$ cat src/rtl/tc_pl_cap_gain_sched_pkg.sv
// Shared types, constants and mask helpers for the capture-gain sequencer.
package tc_pl_cap_gain_sched_pkg;

  localparam int NUM_GAINS  = 4;
  localparam int GAIN_IDX_W = 2;

  typedef enum logic [2:0] {
    ST_IDLE    = 3'd0,
    ST_SEL     = 3'd1,
    ST_LOAD    = 3'd2,
    ST_DELAY   = 3'd3,
    ST_CAPTURE = 3'd4,
    ST_NEXT    = 3'd5
  } state_t;

  typedef struct packed {
    logic                  found;
    logic [GAIN_IDX_W-1:0] idx;
  } gain_pick_t;

  // Index of the lowest set bit; 0 when the mask is empty (callers check the mask first).
  function automatic logic [GAIN_IDX_W-1:0] lowest_set(input logic [NUM_GAINS-1:0] mask);
    logic [GAIN_IDX_W-1:0] v;
    v = 2'd0;
    for (int i = NUM_GAINS - 1; i >= 0; i--) begin
      if (mask[i]) begin
        v = GAIN_IDX_W'(i);
      end
    end
    return v;
  endfunction

  // Next set bit strictly above idx; found=0 when idx was the highest enabled gain.
  function automatic gain_pick_t next_above(input logic [NUM_GAINS-1:0] mask,
                                            input logic [GAIN_IDX_W-1:0] idx);
    gain_pick_t r;
    r.found = 1'b0;
    r.idx   = 2'd0;
    for (int i = 0; i < NUM_GAINS; i++) begin
      if (!r.found && mask[i] && (i > int'(idx))) begin
        r.found = 1'b1;
        r.idx   = GAIN_IDX_W'(i);
      end
    end
    return r;
  endfunction

endpackage

$ cat src/rtl/tc_pl_cap_gain_sched_if.sv
// Control / status bundle between the gain sequencer and its environment.
// Signal direction prefixes are from the sequencer's point of view.
interface tc_pl_cap_gain_sched_if #(
  parameter int CAP0_1  = 3,
  parameter int CAP0_10 = 18,
  parameter int CAP0_11 = 32
) ();

  logic               i_start;
  logic               i_abort;
  logic               i_cont_mode;
  logic [3:0]         i_gain_mask;
  logic [CAP0_10-1:0] i_cap_gain_cycle;
  logic [CAP0_11-1:0] i_cap_gain_Lddel;
  logic [CAP0_1-2:0]  o_gain_value;
  logic               o_gain_en;
  logic               o_cap_win;
  logic               o_busy;
  logic               o_done;
  logic               o_err;

  modport master (
    output i_start, i_abort, i_cont_mode, i_gain_mask, i_cap_gain_cycle, i_cap_gain_Lddel,
    input  o_gain_value, o_gain_en, o_cap_win, o_busy, o_done, o_err
  );

  modport slave (
    input  i_start, i_abort, i_cont_mode, i_gain_mask, i_cap_gain_cycle, i_cap_gain_Lddel,
    output o_gain_value, o_gain_en, o_cap_win, o_busy, o_done, o_err
  );

endinterface

$ cat src/rtl/tc_pl_cap_gain_sched_dly_cnt.sv
// Loadable down-counter used for both the load-delay hold-off and the capture window.
// Stops at zero rather than wrapping; o_is_one marks the last counted cycle.
module tc_pl_cap_gain_sched_dly_cnt #(
  parameter int W = 32
) (
  input  logic         clk,
  input  logic         rst_n,
  input  logic         i_clr,
  input  logic         i_load,
  input  logic [W-1:0] i_load_val,
  input  logic         i_en,
  output logic         o_is_one
);

  logic [W-1:0] r_cnt;
  logic [W-1:0] w_one;

  assign w_one    = {{(W-1){1'b0}}, 1'b1};
  assign o_is_one = (r_cnt == w_one);

  // Counter register: clear, load, or decrement while enabled and non-zero.
  always_ff @(posedge clk or negedge rst_n) begin
    if (!rst_n) begin
      r_cnt <= {W{1'b0}};
    end else if (i_clr) begin
      r_cnt <= {W{1'b0}};
    end else if (i_load) begin
      r_cnt <= i_load_val;
    end else if (i_en && (r_cnt != {W{1'b0}})) begin
      r_cnt <= r_cnt - w_one;
    end else begin
      r_cnt <= r_cnt;
    end
  end

endmodule

$ cat src/rtl/tc_pl_cap_gain_sched.sv
// Capture-gain sequencer: walks the enabled gains, strobes the gain mux, waits out
// the per-gain load delay and opens a capture window of the per-gain cycle count.
module tc_pl_cap_gain_sched #(
  parameter int CAP0_1  = 3,
  parameter int CAP0_10 = 18,
  parameter int CAP0_11 = 32
) (
  input  logic                       clk,
  input  logic                       rst_n,
  tc_pl_cap_gain_sched_if.slave      bus
);

  import tc_pl_cap_gain_sched_pkg::*;

  localparam int GV_W = CAP0_1 - 1;

  state_t                r_state;
  state_t                w_state_nxt;
  logic [NUM_GAINS-1:0]  r_mask;
  logic [NUM_GAINS-1:0]  w_mask_nxt;
  logic [GAIN_IDX_W-1:0] r_idx;
  logic [GAIN_IDX_W-1:0] w_idx_nxt;
  logic                  r_win_zero;
  logic                  w_win_zero_nxt;
  gain_pick_t            w_above;

  logic w_dly_load;
  logic w_dly_en;
  logic w_dly_one;
  logic w_win_load;
  logic w_win_en;
  logic w_win_one;
  logic w_cnt_clr;
  logic w_done;
  logic w_err;

  logic [GV_W-1:0] r_gain_value;
  logic [GV_W-1:0] w_gain_value_nxt;
  logic            r_gain_en;
  logic            w_gain_en_nxt;
  logic            r_cap_win;
  logic            w_cap_win_nxt;
  logic            r_busy;
  logic            w_busy_nxt;
  logic            r_err;
  logic            w_err_nxt;

  // Counters idle at zero whenever the sequencer is parked.
  assign w_cnt_clr = (r_state == ST_IDLE);

  tc_pl_cap_gain_sched_dly_cnt #(.W(CAP0_11)) u_dly_cnt (
    .clk        (clk),
    .rst_n      (rst_n),
    .i_clr      (w_cnt_clr),
    .i_load     (w_dly_load),
    .i_load_val (bus.i_cap_gain_Lddel),
    .i_en       (w_dly_en),
    .o_is_one   (w_dly_one)
  );

  tc_pl_cap_gain_sched_dly_cnt #(.W(CAP0_10)) u_win_cnt (
    .clk        (clk),
    .rst_n      (rst_n),
    .i_clr      (w_cnt_clr),
    .i_load     (w_win_load),
    .i_load_val (bus.i_cap_gain_cycle),
    .i_en       (w_win_en),
    .o_is_one   (w_win_one)
  );

  // State, latched mask, current gain index and zero-window flag.
  always_ff @(posedge clk or negedge rst_n) begin
    if (!rst_n) begin
      r_state    <= ST_IDLE;
      r_mask     <= 4'b0000;
      r_idx      <= 2'd0;
      r_win_zero <= 1'b0;
    end else begin
      r_state    <= w_state_nxt;
      r_mask     <= w_mask_nxt;
      r_idx      <= w_idx_nxt;
      r_win_zero <= w_win_zero_nxt;
    end
  end

  // Next-state, index walk and counter control; abort overrides everything.
  always_comb begin
    w_state_nxt    = r_state;
    w_mask_nxt     = r_mask;
    w_idx_nxt      = r_idx;
    w_win_zero_nxt = r_win_zero;
    w_dly_load     = 1'b0;
    w_win_load     = 1'b0;
    w_dly_en       = 1'b0;
    w_win_en       = 1'b0;
    w_done         = 1'b0;
    w_err          = 1'b0;
    w_above        = next_above(r_mask, r_idx);
    if (bus.i_abort) begin
      w_state_nxt = ST_IDLE;
    end else begin
      case (r_state)
        ST_IDLE: begin
          if (bus.i_start && (bus.i_gain_mask != 4'b0000)) begin
            w_mask_nxt  = bus.i_gain_mask;
            w_idx_nxt   = lowest_set(bus.i_gain_mask);
            w_state_nxt = ST_SEL;
          end else if (bus.i_start) begin
            w_err = 1'b1;
          end else begin
            w_state_nxt = ST_IDLE;
          end
        end
        ST_SEL: begin
          w_state_nxt = ST_LOAD;
        end
        ST_LOAD: begin
          // Mux registers were loaded on the closing edge of SEL, so they are valid here.
          w_dly_load     = 1'b1;
          w_win_load     = 1'b1;
          w_win_zero_nxt = (bus.i_cap_gain_cycle == {CAP0_10{1'b0}});
          if (bus.i_cap_gain_Lddel != {CAP0_11{1'b0}}) begin
            w_state_nxt = ST_DELAY;
          end else if (bus.i_cap_gain_cycle != {CAP0_10{1'b0}}) begin
            w_state_nxt = ST_CAPTURE;
          end else begin
            w_state_nxt = ST_NEXT;
          end
        end
        ST_DELAY: begin
          w_dly_en = 1'b1;
          if (w_dly_one && r_win_zero) begin
            w_state_nxt = ST_NEXT;
          end else if (w_dly_one) begin
            w_state_nxt = ST_CAPTURE;
          end else begin
            w_state_nxt = ST_DELAY;
          end
        end
        ST_CAPTURE: begin
          w_win_en = 1'b1;
          if (w_win_one) begin
            w_state_nxt = ST_NEXT;
          end else begin
            w_state_nxt = ST_CAPTURE;
          end
        end
        ST_NEXT: begin
          // cont_mode is deliberately read live here, not latched at start.
          if (w_above.found) begin
            w_idx_nxt   = w_above.idx;
            w_state_nxt = ST_SEL;
          end else if (bus.i_cont_mode) begin
            w_idx_nxt   = lowest_set(r_mask);
            w_state_nxt = ST_SEL;
          end else begin
            w_done      = 1'b1;
            w_state_nxt = ST_IDLE;
          end
        end
        default: begin
          w_state_nxt = ST_IDLE;
        end
      endcase
    end
  end

  // Output decode from the upcoming state so registered outputs line up with it.
  always_comb begin
    w_gain_en_nxt = (w_state_nxt == ST_SEL);
    w_cap_win_nxt = (w_state_nxt == ST_CAPTURE);
    w_busy_nxt    = (w_state_nxt != ST_IDLE);
    w_err_nxt     = w_err;
    if (w_state_nxt == ST_SEL) begin
      w_gain_value_nxt = GV_W'(w_idx_nxt);
    end else begin
      w_gain_value_nxt = r_gain_value;
    end
  end

  // Output registers; gain_value holds the last selection so the mux stays stable.
  always_ff @(posedge clk or negedge rst_n) begin
    if (!rst_n) begin
      r_gain_value <= {GV_W{1'b0}};
      r_gain_en    <= 1'b0;
      r_cap_win    <= 1'b0;
      r_busy       <= 1'b0;
      r_err        <= 1'b0;
    end else begin
      r_gain_value <= w_gain_value_nxt;
      r_gain_en    <= w_gain_en_nxt;
      r_cap_win    <= w_cap_win_nxt;
      r_busy       <= w_busy_nxt;
      r_err        <= w_err_nxt;
    end
  end

  assign bus.o_gain_value = r_gain_value;
  assign bus.o_gain_en    = r_gain_en;
  assign bus.o_cap_win    = r_cap_win;
  assign bus.o_busy       = r_busy;
  assign bus.o_err        = r_err;
  // done must appear in the NEXT cycle itself and honour the live cont_mode/abort.
  assign bus.o_done       = w_done;

endmodule

$ cat src/flat_wrapper.sv
// flat-port wrapper written by rule: the top's interface ports become plain ports
module tc_pl_cap_gain_sched_flat import tc_pl_cap_gain_sched_pkg::*;
#(
  parameter int CAP0_1  = 3,
  parameter int CAP0_10 = 18,
  parameter int CAP0_11 = 32
)
  (clk, rst_n, bus_i_start, bus_i_abort, bus_i_cont_mode, bus_i_gain_mask, bus_i_cap_gain_cycle, bus_i_cap_gain_Lddel, bus_o_gain_value, bus_o_gain_en, bus_o_cap_win, bus_o_busy, bus_o_done, bus_o_err);
  tc_pl_cap_gain_sched_if #(.CAP0_1(CAP0_1), .CAP0_10(CAP0_10), .CAP0_11(CAP0_11)) bus_i ();
  input  logic clk;
  input  logic rst_n;
  input wire logic [$bits(bus_i.i_start)-1:0] bus_i_start;
  input wire logic [$bits(bus_i.i_abort)-1:0] bus_i_abort;
  input wire logic [$bits(bus_i.i_cont_mode)-1:0] bus_i_cont_mode;
  input wire logic [$bits(bus_i.i_gain_mask)-1:0] bus_i_gain_mask;
  input wire logic [$bits(bus_i.i_cap_gain_cycle)-1:0] bus_i_cap_gain_cycle;
  input wire logic [$bits(bus_i.i_cap_gain_Lddel)-1:0] bus_i_cap_gain_Lddel;
  output wire logic [$bits(bus_i.o_gain_value)-1:0] bus_o_gain_value;
  output wire logic [$bits(bus_i.o_gain_en)-1:0] bus_o_gain_en;
  output wire logic [$bits(bus_i.o_cap_win)-1:0] bus_o_cap_win;
  output wire logic [$bits(bus_i.o_busy)-1:0] bus_o_busy;
  output wire logic [$bits(bus_i.o_done)-1:0] bus_o_done;
  output wire logic [$bits(bus_i.o_err)-1:0] bus_o_err;
  assign bus_i.i_start = bus_i_start;
  assign bus_i.i_abort = bus_i_abort;
  assign bus_i.i_cont_mode = bus_i_cont_mode;
  assign bus_i.i_gain_mask = bus_i_gain_mask;
  assign bus_i.i_cap_gain_cycle = bus_i_cap_gain_cycle;
  assign bus_i.i_cap_gain_Lddel = bus_i_cap_gain_Lddel;
  assign bus_o_gain_value = bus_i.o_gain_value;
  assign bus_o_gain_en = bus_i.o_gain_en;
  assign bus_o_cap_win = bus_i.o_cap_win;
  assign bus_o_busy = bus_i.o_busy;
  assign bus_o_done = bus_i.o_done;
  assign bus_o_err = bus_i.o_err;
  tc_pl_cap_gain_sched #(.CAP0_1(CAP0_1), .CAP0_10(CAP0_10), .CAP0_11(CAP0_11)) u_core (.clk(clk), .rst_n(rst_n), .bus(bus_i));
endmodule
$ cat config.mk
export PLATFORM = ihp-sg13g2
export DESIGN_NAME = tc_pl_cap_gain_sched_flat
export DESIGN_NICKNAME = d
export VERILOG_FILES = /design/src/rtl/tc_pl_cap_gain_sched_pkg.sv /design/src/rtl/tc_pl_cap_gain_sched_if.sv /design/src/rtl/tc_pl_cap_gain_sched_dly_cnt.sv /design/src/rtl/tc_pl_cap_gain_sched.sv /design/src/flat_wrapper.sv
export SDC_FILE = /design/constraint.sdc
export NUM_CORES = 1
export LEC_CHECK = 0
export BUFFER_PORTS_ARGS = -buffer_cell sg13g2_buf_2
export CORE_MARGIN = 24
export CORE_UTILIZATION = 55
export DETAILED_ROUTE_END_ITERATION = 8
export PLACE_DENSITY = 0.78
export SLEW_MARGIN = 10
export SYNTH_ARGS = -nofsm -noshare
export SYNTH_HDL_FRONTEND = slang
export SYNTH_SLANG_ARGS = --single-unit
$ cat constraint.sdc
create_clock -name clk -period 2.01 [get_ports clk]
set_input_delay 0.201 -clock clk [delete_from_list [all_inputs] [get_ports clk]]
set_output_delay 0.201 -clock clk [all_outputs]
set_load 0.005 [all_outputs]
* Word level (Yosys, flattened, before mapping)
Cells that the tools add are included.
** Word-level totals
- Bits of input ports :: 59
- Flip-flop bits (word level) :: 66
- Logic and storage cells :: 96
- Output and inout port bits :: 7
** Cells by class
- Eq/ne operators :: 9
- Add/sub/neg operators :: 2
- Order comparisons :: 3
- Bitwise gates (word level) :: 1
- Mux-type cells :: 47
- Reduce and logical (&&, ||, !) cells :: 23
** Operators by type and width (number)
- two-way mux 32 bit :: 3
- nonzero test 32 bit :: 2
- two-way mux 18 bit :: 3
- nonzero test 18 bit :: 2
- equality test 32 x 1 -> 1 bit, second input constant :: 1
- subtractor 32 x 1 -> 32 bit, second input constant :: 1
- two-way mux 3 bit :: 10
- two-way mux 2 bit :: 12
- equality test 18 x 1 -> 1 bit, second input constant :: 1
- logical NOT 18 bit :: 1
- one-hot mux 3 bit (6 select lines) :: 1
- subtractor 18 x 1 -> 18 bit, second input constant :: 1
- two-way mux 1 bit :: 17
- equality test 3 bit, second input constant :: 3
- logical AND 1 bit :: 9
- nonzero test 3 bit :: 3
- equality test 3 x 1 -> 1 bit, second input constant :: 2
- equality test 3 x 2 -> 1 bit, second input constant :: 2
- > comparator 2 bit, first input constant :: 2
- one-hot mux 2 bit (2 select lines) :: 1
- nonzero test 4 bit :: 1
- logical NOT 3 bit :: 1
- AND reduction 3 bit :: 1
- > comparator 1 x 2 -> 1 bit, first input constant :: 1
- other kinds (3) :: 4

* Longest topological paths before layout
Gate-level depths: netlist (run 1).
- Depth after elaboration :: 15
- Gate-level depth with buffers :: 12
- Depth with buffers taken out :: 8

* Modules after synthesis
Synthesis (run 1) repeated with hierarchy kept, for this count alone.
** Second synthesis, totals
- Cells, all modules :: 502
- Area total of the unflattened synthesis :: 7671.1 µm²
** By module, submodules not included
- tc_pl_cap_gain_sched_dly_cnt at u_core.u_dly_cnt :: seq. area each 1567.6 µm², cells an instance 219, times used 1, area an instance 3516.3 µm²
- tc_pl_cap_gain_sched_dly_cnt at u_core.u_win_cnt :: seq. area each 881.8 µm², cells an instance 165, times used 1, area an instance 2349.6 µm²
- tc_pl_cap_gain_sched :: seq. area each 783.8 µm², cells an instance 118, times used 1, area an instance 1805.3 µm²

* Worst setup path before layout (run 1)
OpenSTA, ideal clock, no wires.
- Path kind :: register -> register
- Start :: register u_core.u_dly_cnt.r_cnt[11]
- End :: register u_core.r_gain_value[0], in the netlist u_core.bus.o_gain_value[0]
- Library setup time :: 0.118 ns
- Period minus slack after synthesis :: 1.400 ns
- Setup slack :: 0.610 ns
- Arrival time :: 1.282 ns
- Stages on the path, launching flop included :: 9
- Buffers on the path :: 1
- Data required time :: 1.892 ns
- Cell sequence :: dfrbpq_1 nor4_2 nand3_1 buf_4 nor4_2 a21o_2 a21oi_2 or3_2 mux2_1
** On the way
- Word-level cells in the longest chain between the ends :: 6
- Elaborated cells between the ends (all ways) :: 7
- Classes of those cells :: 2 x eq/ne; 4 x mux; 1 x reduce/logical
** Ends and longest elaborated chain
- start: declaration :: line tc_pl_cap_gain_sched_dly_cnt.sv:15 : logic [W-1:0] r_cnt;
- start signal: assignment :: line tc_pl_cap_gain_sched_dly_cnt.sv:24 : r_cnt <= {W{1'b0}};
- start signal: assignment :: line tc_pl_cap_gain_sched_dly_cnt.sv:26 : r_cnt <= {W{1'b0}};
- start signal: assignment :: line tc_pl_cap_gain_sched_dly_cnt.sv:28 : r_cnt <= i_load_val;
- equality test 32 x 1 -> 1 bit * :: line tc_pl_cap_gain_sched_dly_cnt.sv:19 : assign o_is_one = (r_cnt == w_one);
- two-way mux 3 bit or logical AND 1 bit (tied branches) :: line tc_pl_cap_gain_sched.sv:134, tc_pl_cap_gain_sched.sv:132
- two-way mux 3 bit * :: line tc_pl_cap_gain_sched.sv:132 : if (w_dly_one && r_win_zero) begin
- one-hot mux 3 bit (6 select lines) * :: line tc_pl_cap_gain_sched.sv:102 : case (r_state)
- two-way mux 3 bit * :: line tc_pl_cap_gain_sched.sv:99 : if (bus.i_abort) begin
- named net u_core.w_state_nxt[1] :: line tc_pl_cap_gain_sched.sv:18 : state_t w_state_nxt;
- equality test 3 x 1 -> 1 bit * :: line tc_pl_cap_gain_sched.sv:174 : if (w_state_nxt == ST_SEL) begin
- end signal: assignment :: line tc_pl_cap_gain_sched.sv:184 : r_gain_value <= {GV_W{1'b0}};
- end signal: assignment :: line tc_pl_cap_gain_sched.sv:190 : r_gain_value <= w_gain_value_nxt;
- end: declaration :: line tc_pl_cap_gain_sched.sv:37 : logic [GV_W-1:0] r_gain_value;
The timed path passes the listed nets; every way through them passes the cells marked *.
A chain may end at the register's enable or synchronous reset.

* Worst setup path after layout (run 1)
- Start :: register u_core.u_dly_cnt.r_cnt[11]
- End :: register u_core.u_dly_cnt.r_cnt[12]
** On the way
- Word-level cells in the longest chain between the ends :: 4
- Elaborated cells between the ends (all ways) :: 7
- Classes of those cells :: 1 x add/sub; 3 x mux; 3 x reduce/logical
** Ends and longest elaborated chain
- subtractor 32 x 1 -> 32 bit :: line tc_pl_cap_gain_sched_dly_cnt.sv:30 : r_cnt <= r_cnt - w_one;
- two-way mux 32 bit :: line tc_pl_cap_gain_sched_dly_cnt.sv:29 : end else if (i_en && (r_cnt != {W{1'b0}})) begin
- two-way mux 32 bit :: line tc_pl_cap_gain_sched_dly_cnt.sv:27 : end else if (i_load) begin
- two-way mux 32 bit :: line tc_pl_cap_gain_sched_dly_cnt.sv:25 : end else if (i_clr) begin
Several ways; a longest one is shown, not always the timed one. The select of a mux whose other input is x is not followed.

==> results of run 1 <==
## registers in the layout, indices dropped and copies added, names as in the netlist
register                 flops
u_core.r_mask                4
u_core.u_dly_cnt.r_cnt      32
u_core.bus.o_cap_win         1
u_core.bus.o_gain_en         1
u_core.r_state               3
u_core.u_win_cnt.r_cnt      18
u_core.bus.o_err             1
u_core.r_win_zero            1
u_core.r_idx                 2
u_core.bus.o_gain_value      2
u_core.bus.o_busy            1
## cells by family after synthesis
logic type | count (synthesis) | synth area share
and+or+nand+nor | 221 | 0.2642
xor gates and xnor gates | 2 | 0.003724
DFF | 66 | 0.4148
AOI/OAI and AO/OA | 162 | 0.2003
muxes | 16 | 0.03724
buffers and inverters | 70 | 0.07983
## cell usage after synthesis, types with 6 or more instances
cell and number:
a21o_1 6, buf_1 22, nor2b_1 20, o21ai_1 95
buf_2 7, nand3_1 15, inv_1 30, nand2_1 35
nor4_1 22, nor4_2 6, dfrbpq_1 66, nor2_1 49
nor3_1 20, a21oi_1 34, mux2_1 16, nand2b_1 11
a22oi_1 21, and2_1 14
## final timing paths
path                                              endpoint                       start  cells after the start
min in group asynchronous       u_core.u_dly_cnt.r_cnt[29]                       rst_n                      1
worst min register to register  u_core.u_win_cnt.r_cnt[11]  u_core.u_win_cnt.r_cnt[11]                      2
worst max-delay path            u_core.u_dly_cnt.r_cnt[12]  u_core.u_dly_cnt.r_cnt[11]                      9
worst min-delay path                      u_core.bus.o_err                 bus_i_start                      3
worst max register to register  u_core.u_dly_cnt.r_cnt[12]  u_core.u_dly_cnt.r_cnt[11]                      9
max in group asynchronous       u_core.u_dly_cnt.r_cnt[23]                       rst_n                      4
## layer usage
layer   global-route usage  routed length (µm)
Metal5                   0                  24
Metal4            0.002544                1154
Metal3              0.1329                7940
Metal2              0.2207                8770
## power by group through the flow
stage	registers (mW)	clock network [mW]	logic, mW
final	2.78	1.02	2.65
after global routing	2.83	1.10	2.91
after CTS	2.78	1.03	2.59
after detailed placement	2.80	0	2.57
after global placement	2.77	0	2.48
after floorplan	2.69	0	2.14
## worst max-delay path, cell delays in order (launching register included)
cell and delay [ps]:
dfrbpq_1 220, nor4_2 260, nand3_1 310, nor3_2 220, a21oi_2 170, buf_1 170, buf_1 160, o21ai_1 70
nand2_1 80, o21ai_1 50
## final cells by class
type	instances	area, µm²
fill	702	4743
multi-input combinational	401	3941
sequential	66	3233
timing repair buffer	114	950.7
clock buffer	17	391.9
inverter	30	163.3
clock inverter	14	76.20
==> results.toml, run 1 <==
[timing]
tightest_slew_ps = 454.4
fin_ws_ps = 168.9
min_period_ps = 1841
setup_violations = 0
setup_tns_ps = 0
hold_viol_final = 0
max_freq_ghz = 0.5432
period_share = 0.9160
rsz0062_at_grt = "false"
holdWs_ps = 61.23
drv_slew = 0
fin_skew_ps = 9.201
drv_fanout = 1
slew_headroom = 0.8188

[placement]
io_buffers = 65
post-dp-hpwl_mm = 14.12
dpl_cell_area_um2 = 8288
gp_congestion = 0.5379
pre_cts_ws_ps = 231.9
dp_cells = 611

[logic_synthesis]
syn_inst = 537
synth_flop_cell = "dfrbpq_1"
synth_cell_types = 36
ys.warnings.count = 1
ys_seq_elements = 66
synth_top_area_share = 0.4148
synth.avg_cell_area_um2 = 14.52
synth_area_um2 = 7796
ys_seq_area_frac = 0.4148
yosysTopAreaCell = "dfrbpq_1"
synth_area_leaders = "dfrbpq_1, o21ai_1, nor2_1"
synth_nets = 596

[route]
drt-initial-drc-count = 311
via_count = 4476
routed_wl_mm = 17.89
drc_errors = 0
drt_pre_antenna_iters = 5
wl_per_cell_um = 27.86
antenna_left = 0
vias_per_cell = 6.972

[clocking]
cts_tree = "done"
cts_root_buf = "buf_4"
clock_sinks = 66
insertion_delay_ps = 340
cts.htree.levels = 4
cts_setup_buffers = 0
cts_resized = 0
clock_path_buffers = 2
cts_hold_buf = 0
cts_buffers = 17
clkTransAtPathRegs_ps = 30

[floorplanning]
start_util = 0.5776
die_h_um = 167.1
taps = 0
fp.dieW_um = 167.1
dieArea_um2 = 27910
num_rows = 30
ios = 66
core_um2 = 13500

[worst_setup_path]
cp_max_fo = 7
crit_arrival_ps = 2040
end_kind = "flop"
start_kind = "flop"
critical_path_class = "reg -> reg"
required_ps = 2210
rrSetupSlack_ps = 170

[power_and_ir_drop]
design_power_total_mw = 6.454
switching_power_mw = 2.287
p_int_mw = 4.166
powerDensity_nw_per_um2 = 737.0
p_seq_frac = 0.431
switching_share = 0.3544
p_clk_frac = 0.158
max-vdd-ir-drop_mv = 9.073
comb_power_share = 0.411
leakage_nw = 345.3

[status]
violations = "fanout limit"
status = "complete, but fails checks"

[final_layout]
utilization = 0.6487
finalInstanceArea_um2 = 8756
areaGrowthSynthToFinish_pct = 12.31
fin_nets = 689
layout-drive-gt1-share = 0.1589
stdcell_count = 642
antenna_cells = 0
mostFrequentLayoutCell = "o21ai_1"
layout_common_cells = "o21ai_1, buf_2, dfrbpq_1"

[global_routing]
track_usage = 0.08651
grt_start_max_net_pins = 17
grt_pass1_vias = 4317
overflow = 0
antenna_found_initial = 0
grt_pass1_wl_mm = 27.97

[worst_hold_path]
holdCritPathClass = "in -> reg"

[job]
maxCapViolations = 0
Power figures use the tool's default switching activity.
==> inputs of run 2 (changes only) <==
- HOLD_SLACK_MARGIN: unset -> 0.08
- SLEW_MARGIN: 10 -> 30
- SYNTH_HIERARCHICAL: unset -> 1
==> run 2 against run 1 <==
Compared with the run above:
- the flow still finishes with violations (fanout limit)
- clock skew is 2.3 ps lower
- register-to-register slack better by 130 ps
- final area is 6.7% higher
- maximum frequency is 7.3% higher
- first-iteration DRC count is 4.2% higher
- highest routed layer unchanged
==> results.toml, run 2 <==
[status]
status = "complete, but fails checks"
violations = "fanout limit"

[floorplanning]
num_rows = 30
start_util = 0.5729
core_um2 = 13390
dieArea_um2 = 27590
die_h_um = 166.1
ios = 66
fp.dieW_um = 166.1
taps = 0

[global_routing]
overflow = 0
grt_pass1_wl_mm = 27.96
grt_pass1_vias = 4428
grt_start_max_net_pins = 17
antenna_found_initial = 0
track_usage = 0.08490

[placement]
post-dp-hpwl_mm = 12.99
io_buffers = 65
pre_cts_ws_ps = 386.2
dpl_cell_area_um2 = 8332
gp_congestion = 0.5080

[clocking]
cts.htree.levels = 4
clkTransAtPathRegs_ps = 30
cts_hold_buf = 31
clock_sinks = 66
cts_resized = 0
cts_setup_buffers = 0
cts_root_buf = "buf_4"
clock_path_buffers = 2
insertion_delay_ps = 330
cts_buffers = 17
cts_tree = "done"

[final_layout]
layout_common_cells = "buf_2, dfrbpq_1, o21ai_1"
reg_top3 = "u_core/u_dly_cnt/r_cnt (32), u_core/u_win_cnt/r_cnt (18), u_core/r_mask (4)"
finalInstanceArea_um2 = 9339
layout-drive-gt1-share = 0.1751
largest_register_ffs = 32
fin_nets = 698
areaGrowthSynthToFinish_pct = 21.74
mostFrequentLayoutCell = "buf_2"
regMostFlops = "u_core/u_dly_cnt/r_cnt"
antenna_cells = 0

[logic_synthesis]
yosys.cell_count.top_type = "dfrbpq_1"
synth_area_um2 = 7671
synth_flop_cell = "dfrbpq_1"
ys_seq_elements = 66
synth_top_area_share = 0.4215
synth_nets = 561
synth.avg_cell_area_um2 = 15.28
ys_seq_area_frac = 0.4215
synth_cell_types = 37
synth_area_leaders = "dfrbpq_1, o21ai_1, a21oi_1"
yosys-top-cells-count = "dfrbpq_1, o21ai_1, a21oi_1, nand2_1, inv_1"
yosysTopAreaCell = "dfrbpq_1"
syn_inst = 502
ys.warnings.count = 6

[route]
drc_errors = 0
drt-initial-drc-count = 324
wl_per_cell_um = 26.31
antenna_left = 0
vias_per_cell = 6.725
routed_wl_mm = 17.13
drt_pre_antenna_iters = 4
via_count = 4378

[power_and_ir_drop]
p_seq_frac = 0.488
p_clk_frac = 0.224
max-vdd-ir-drop_mv = 9.992
powerDensity_nw_per_um2 = 482.7
switching_share = 0.2932
p_int_mw = 3.186
comb_power_share = 0.288
design_power_total_mw = 4.508
switching_power_mw = 1.322
leakage_nw = 315.2

[worst_hold_path]
hp-start = "bus_i_cap_gain_cycle[16]"
holdCritPathClass = "in -> reg"
min_path_cells = 3

[timing]
hold_viol_final = 0
holdWs_ps = 89.17
setup_tns_ps = 0
setup_violations = 0
period_share = 0.8537
drv_fanout = 1
tightest_slew_ps = 560.5
fin_skew_ps = 6.930
fin_ws_ps = 294.1
min_period_ps = 1716
max_freq_ghz = 0.5828
drv_slew = 0
slew_headroom = 0.7764
rsz0062_at_grt = "false"

[worst_setup_path]
rrSetupSlack_ps = 290
end_kind = "flop"
critical_path_class = "reg -> reg"
path_delay_family = "simple AND/OR/NAND/NOR gates"
worst-path-stages = 7
worst-path-buf-inv = 2
required_ps = 2210
cp_max_fo = 5
crit_arrival_ps = 1920
cp_slowest_cell = "nor4_1"
start_kind = "flop"
slowest_delay_ps = 470
r2r-start = "u_core/r_state[2]"
critical_path.startpoint = "u_core/r_state[2]"
rr_worst_depth = 7
crit_chain = "inv_1 > nor4_1 > inv_1 > nor4_1 > o21ai_1 > xor2_1 > a21oi_1"

[job]
maxCapViolations = 0
run 2: cell count changes in the layout (fill, tap and decap cells not counted), moves of 15 or more:
cell	delta
a21oi_1	+19
a22oi_1	-16
dlygate4sd3_1	+33
nor2_1	-26
nor2b_1	-15
o21ai_1	-32
xnor2_1	+15
run 2: logic make-up after synthesis:
group,after synthesis,synth area share
compound gates,140,0.1781
xor+xnor,30,0.05677
buf+inv,56,0.05558
flops,66,0.4215
mux,3,0.007096
simple gates,207,0.2810
run 2: tightest hold or removal path, stage by stage:
cell	delay, ps
buf_2	60
nand2_1	40
nand3_1	70
run 2: power groups by stage:
stage / combinational (mW) / sequential, mW / clock, mW
after floorplan: 0.988 / 2.18 / 0
after global placement: 1.19 / 2.20 / 0
after detailed placement: 1.21 / 2.21 / 0
after CTS: 1.27 / 2.19 / 1.02
after global routing: 1.43 / 2.22 / 1.08
final: 1.30 / 2.20 / 1.01
run 2: layout make-up:
cell class / count / area (µm²)
clock inverters: 14 / 76.20
flip-flops and latches: 66 / 3233
repair buffers: 142 / 1452
multi-input cells: 380 / 4012
clock buffers: 17 / 391.9
fillers: 623 / 4052
inverters: 32 / 174.2
run 2: worst paths after layout:
| path | end |
|---|---|
| setup / recovery | u_core/u_win_cnt/r_cnt[7] |
| hold / removal | u_core/u_win_cnt/r_cnt[16] |
| setup reg to reg | u_core/u_win_cnt/r_cnt[7] |
| hold reg to reg | u_core/r_win_zero |
| max in group asynchronous | u_core/u_win_cnt/r_cnt[3] |
| min in group asynchronous | u_core/u_dly_cnt/r_cnt[31] |
run 2: stage by stage:
stage                     cells  utilization
after CTS                   649       0.6950
after floorplan             502            -
after detailed placement    587       0.6222
after global placement      587       0.6222
after global routing        651       0.6974
final                       651       0.6974
run 2: per-layer routing:
layer | routed length (µm) | track usage | share of wire
Metal3 | 7248 | 0.1276 | 0.42
Metal2 | 8954 | 0.2218 | 0.52
Metal4 | 902 | 0.001121 | 0.053
Metal5 | 24 | 0 | 0.0014
==> inputs of run 3 (changes only) <==
- clock period: 2.01 -> 1.86 ns (I/O delays scaled with it)
==> run 3 against run 2 <==
Compared with the run above:
- the run still ends with fanout limit unresolved
- register-to-register slack got worse by 70 ps
- clock skew increased by 1.1 ps
- clock-buffer cell count unchanged
- final area increased by 1.8%
- sequential power increased by 8%
- clock power increased by 7%
- via count increased by 2.4%
- final cell count increased by 1.4%
- critical path depth increased by 4
- critical path type is now in -> reg
==> results.toml, run 3 (synthesized netlist as in run 2, its figures left out) <==
[floorplanning]
fp.dieW_um = 166.1
ios = 66
core_um2 = 13390
taps = 0
dieArea_um2 = 27590
num_rows = 30
die_h_um = 166.1
start_util = 0.5729

[worst_hold_path]
min_to = "u_core/u_win_cnt/r_cnt[15]"
min_path_cells = 3
holdCritPathClass = "in -> reg"
hp-start = "bus_i_cap_gain_cycle[15]"

[global_routing]
grt_start_max_net_pins = 17
track_usage = 0.08581
antenna_found_initial = 0
grt_pass1_vias = 4367
grt_pass1_wl_mm = 28.09
overflow = 0

[clocking]
cts_tree = "done"
cts_resized = 0
clock_path_buffers = 2
clock_sinks = 66
cts_setup_buffers = 0
cts_buffers = 17
clkTransAtPathRegs_ps = 30
insertion_delay_ps = 330
cts_root_buf = "buf_4"
cts.htree.levels = 4
cts_hold_buf = 44

[final_layout]
reg_top3 = "u_core/u_dly_cnt/r_cnt (32), u_core/u_win_cnt/r_cnt (18), u_core/r_mask (4)"
layout_common_cells = "buf_2, dfrbpq_1, o21ai_1"
largest_register_ffs = 32
finalInstanceArea_um2 = 9504
layout-drive-gt1-share = 0.1727
regMostFlops = "u_core/u_dly_cnt/r_cnt"
mostFrequentLayoutCell = "buf_2"
fin_nets = 707
antenna_cells = 0
areaGrowthSynthToFinish_pct = 23.89

[timing]
rsz0062_at_grt = "false"
drv_fanout = 1
max_freq_ghz = 0.5962
period_share = 0.9017
tightest_slew_ps = 382.7
slew_headroom = 0.8474
holdWs_ps = 101.2
setup_tns_ps = 0
min_period_ps = 1677
fin_skew_ps = 8.004
setup_violations = 0
drv_slew = 0
hold_viol_final = 0

[worst_setup_path]
required_ps = 2070
slowest_delay_ps = 360
crit_chain = "dlygate4sd3_1 > buf_2 > nor2_2 > nand3_1 > inv_1 > or2_1 > nor2_1 > a21o_2 > buf_1 > or4_1 > nand4_1"
rrSetupSlack_ps = 220
r2r_end = "u_core/bus.o_busy"
crit_arrival_ps = 1890
end_kind = "flop"
worst-path-buf-inv = 4
cp_slowest_cell = "dlygate4sd3_1"
rr_worst_depth = 8
cp_max_fo = 8
path_delay_family = "buffers and inverters"
r2r-start = "u_core/u_dly_cnt/r_cnt[24]"
start_kind = "primary input"
critical_path_class = "in -> reg"

[route]
vias_per_cell = 6.789
drc_errors = 0
drt-initial-drc-count = 466
routed_wl_mm = 17.58
drt_pre_antenna_iters = 4
wl_per_cell_um = 26.64
via_count = 4481
antenna_left = 0

[placement]
gp_congestion = 0.5064
io_buffers = 65
dpl_cell_area_um2 = 8317
post-dp-hpwl_mm = 13.17

[power_and_ir_drop]
max-vdd-ir-drop_mv = 7.133
powerDensity_nw_per_um2 = 514.2
switching_share = 0.2932
p_int_mw = 3.454
p_seq_frac = 0.486
comb_power_share = 0.293
leakage_nw = 311.5
p_clk_frac = 0.222
switching_power_mw = 1.433

[status]
status = "complete, but fails checks"
violations = "fanout limit"

[job]
maxCapViolations = 0
## run 3: changes by cell type in the layout (fill, tap and decap cells not counted)
cell	previous run	this run
buf_1	42	40
dlygate4sd3_1	33	44
## run 3: layer usage
metal	track usage	wire [µm]	up-vias
Metal5	0	67	-
Metal4	0.0006405	867	14
Metal3	0.1272	7351	202
Metal2	0.2269	9295	2085
Metal1	-	-	2180
## run 3: cell type report
class                   count  area (µm²)
multi-input cells         380        4012
fillers                   611        3886
flip-flops and latches     66        3233
repair buffers            151        1617
clock buffers              17       391.9
inverters                  32       174.2
clock inverters            14       76.20
## run 3: tightest hold or removal path, stage by stage
cell and delay [ps]:
buf_2 70, o21ai_1 100, a221oi_1 40
## run 3: power by group through the flow
stage / Combinational [mW] / Clock [mW] / Sequential [mW]
finish: 1.43 / 1.08 / 2.37
global route: 1.57 / 1.16 / 2.39
CTS: 1.39 / 1.10 / 2.37
detailed placement: 1.32 / 0 / 2.39
global placement: 1.29 / 0 / 2.38
floorplan: 1.07 / 0 / 2.35
## run 3: how the worst max path moves through the flow
stage | from | end | slack (ps) | cells after the start
final | bus_i_abort | u_core/u_win_cnt/r_cnt[9] | 180 | 11
after global routing | bus_i_abort | u_core/u_win_cnt/r_cnt[11] | 100 | 11
after CTS | bus_i_abort | u_core/u_win_cnt/r_cnt[9] | 220 | 11
after detailed placement | u_core/u_dly_cnt/r_cnt[24] | u_core/bus.o_busy | 260 | 8
after global placement | u_core/u_dly_cnt/r_cnt[24] | u_core/r_state[0] | 300 | 8
after floorplan | u_core/u_dly_cnt/r_cnt[24] | u_core/bus.o_cap_win | 420 | 8
## run 3: per-stage QoR
stage,power (mW),utilization,setup slack (ps),std cells
2_1_floorplan,3.418,-,420.1,502
3_3_place_gp,3.669,0.6211,303.8,585
3_5_place_dp,3.711,0.6211,257.3,585
4_1_cts,4.857,0.7098,218.0,660
5_1_grt,5.121,0.7098,96.65,660
6_report,4.887,0.7098,182.8,660
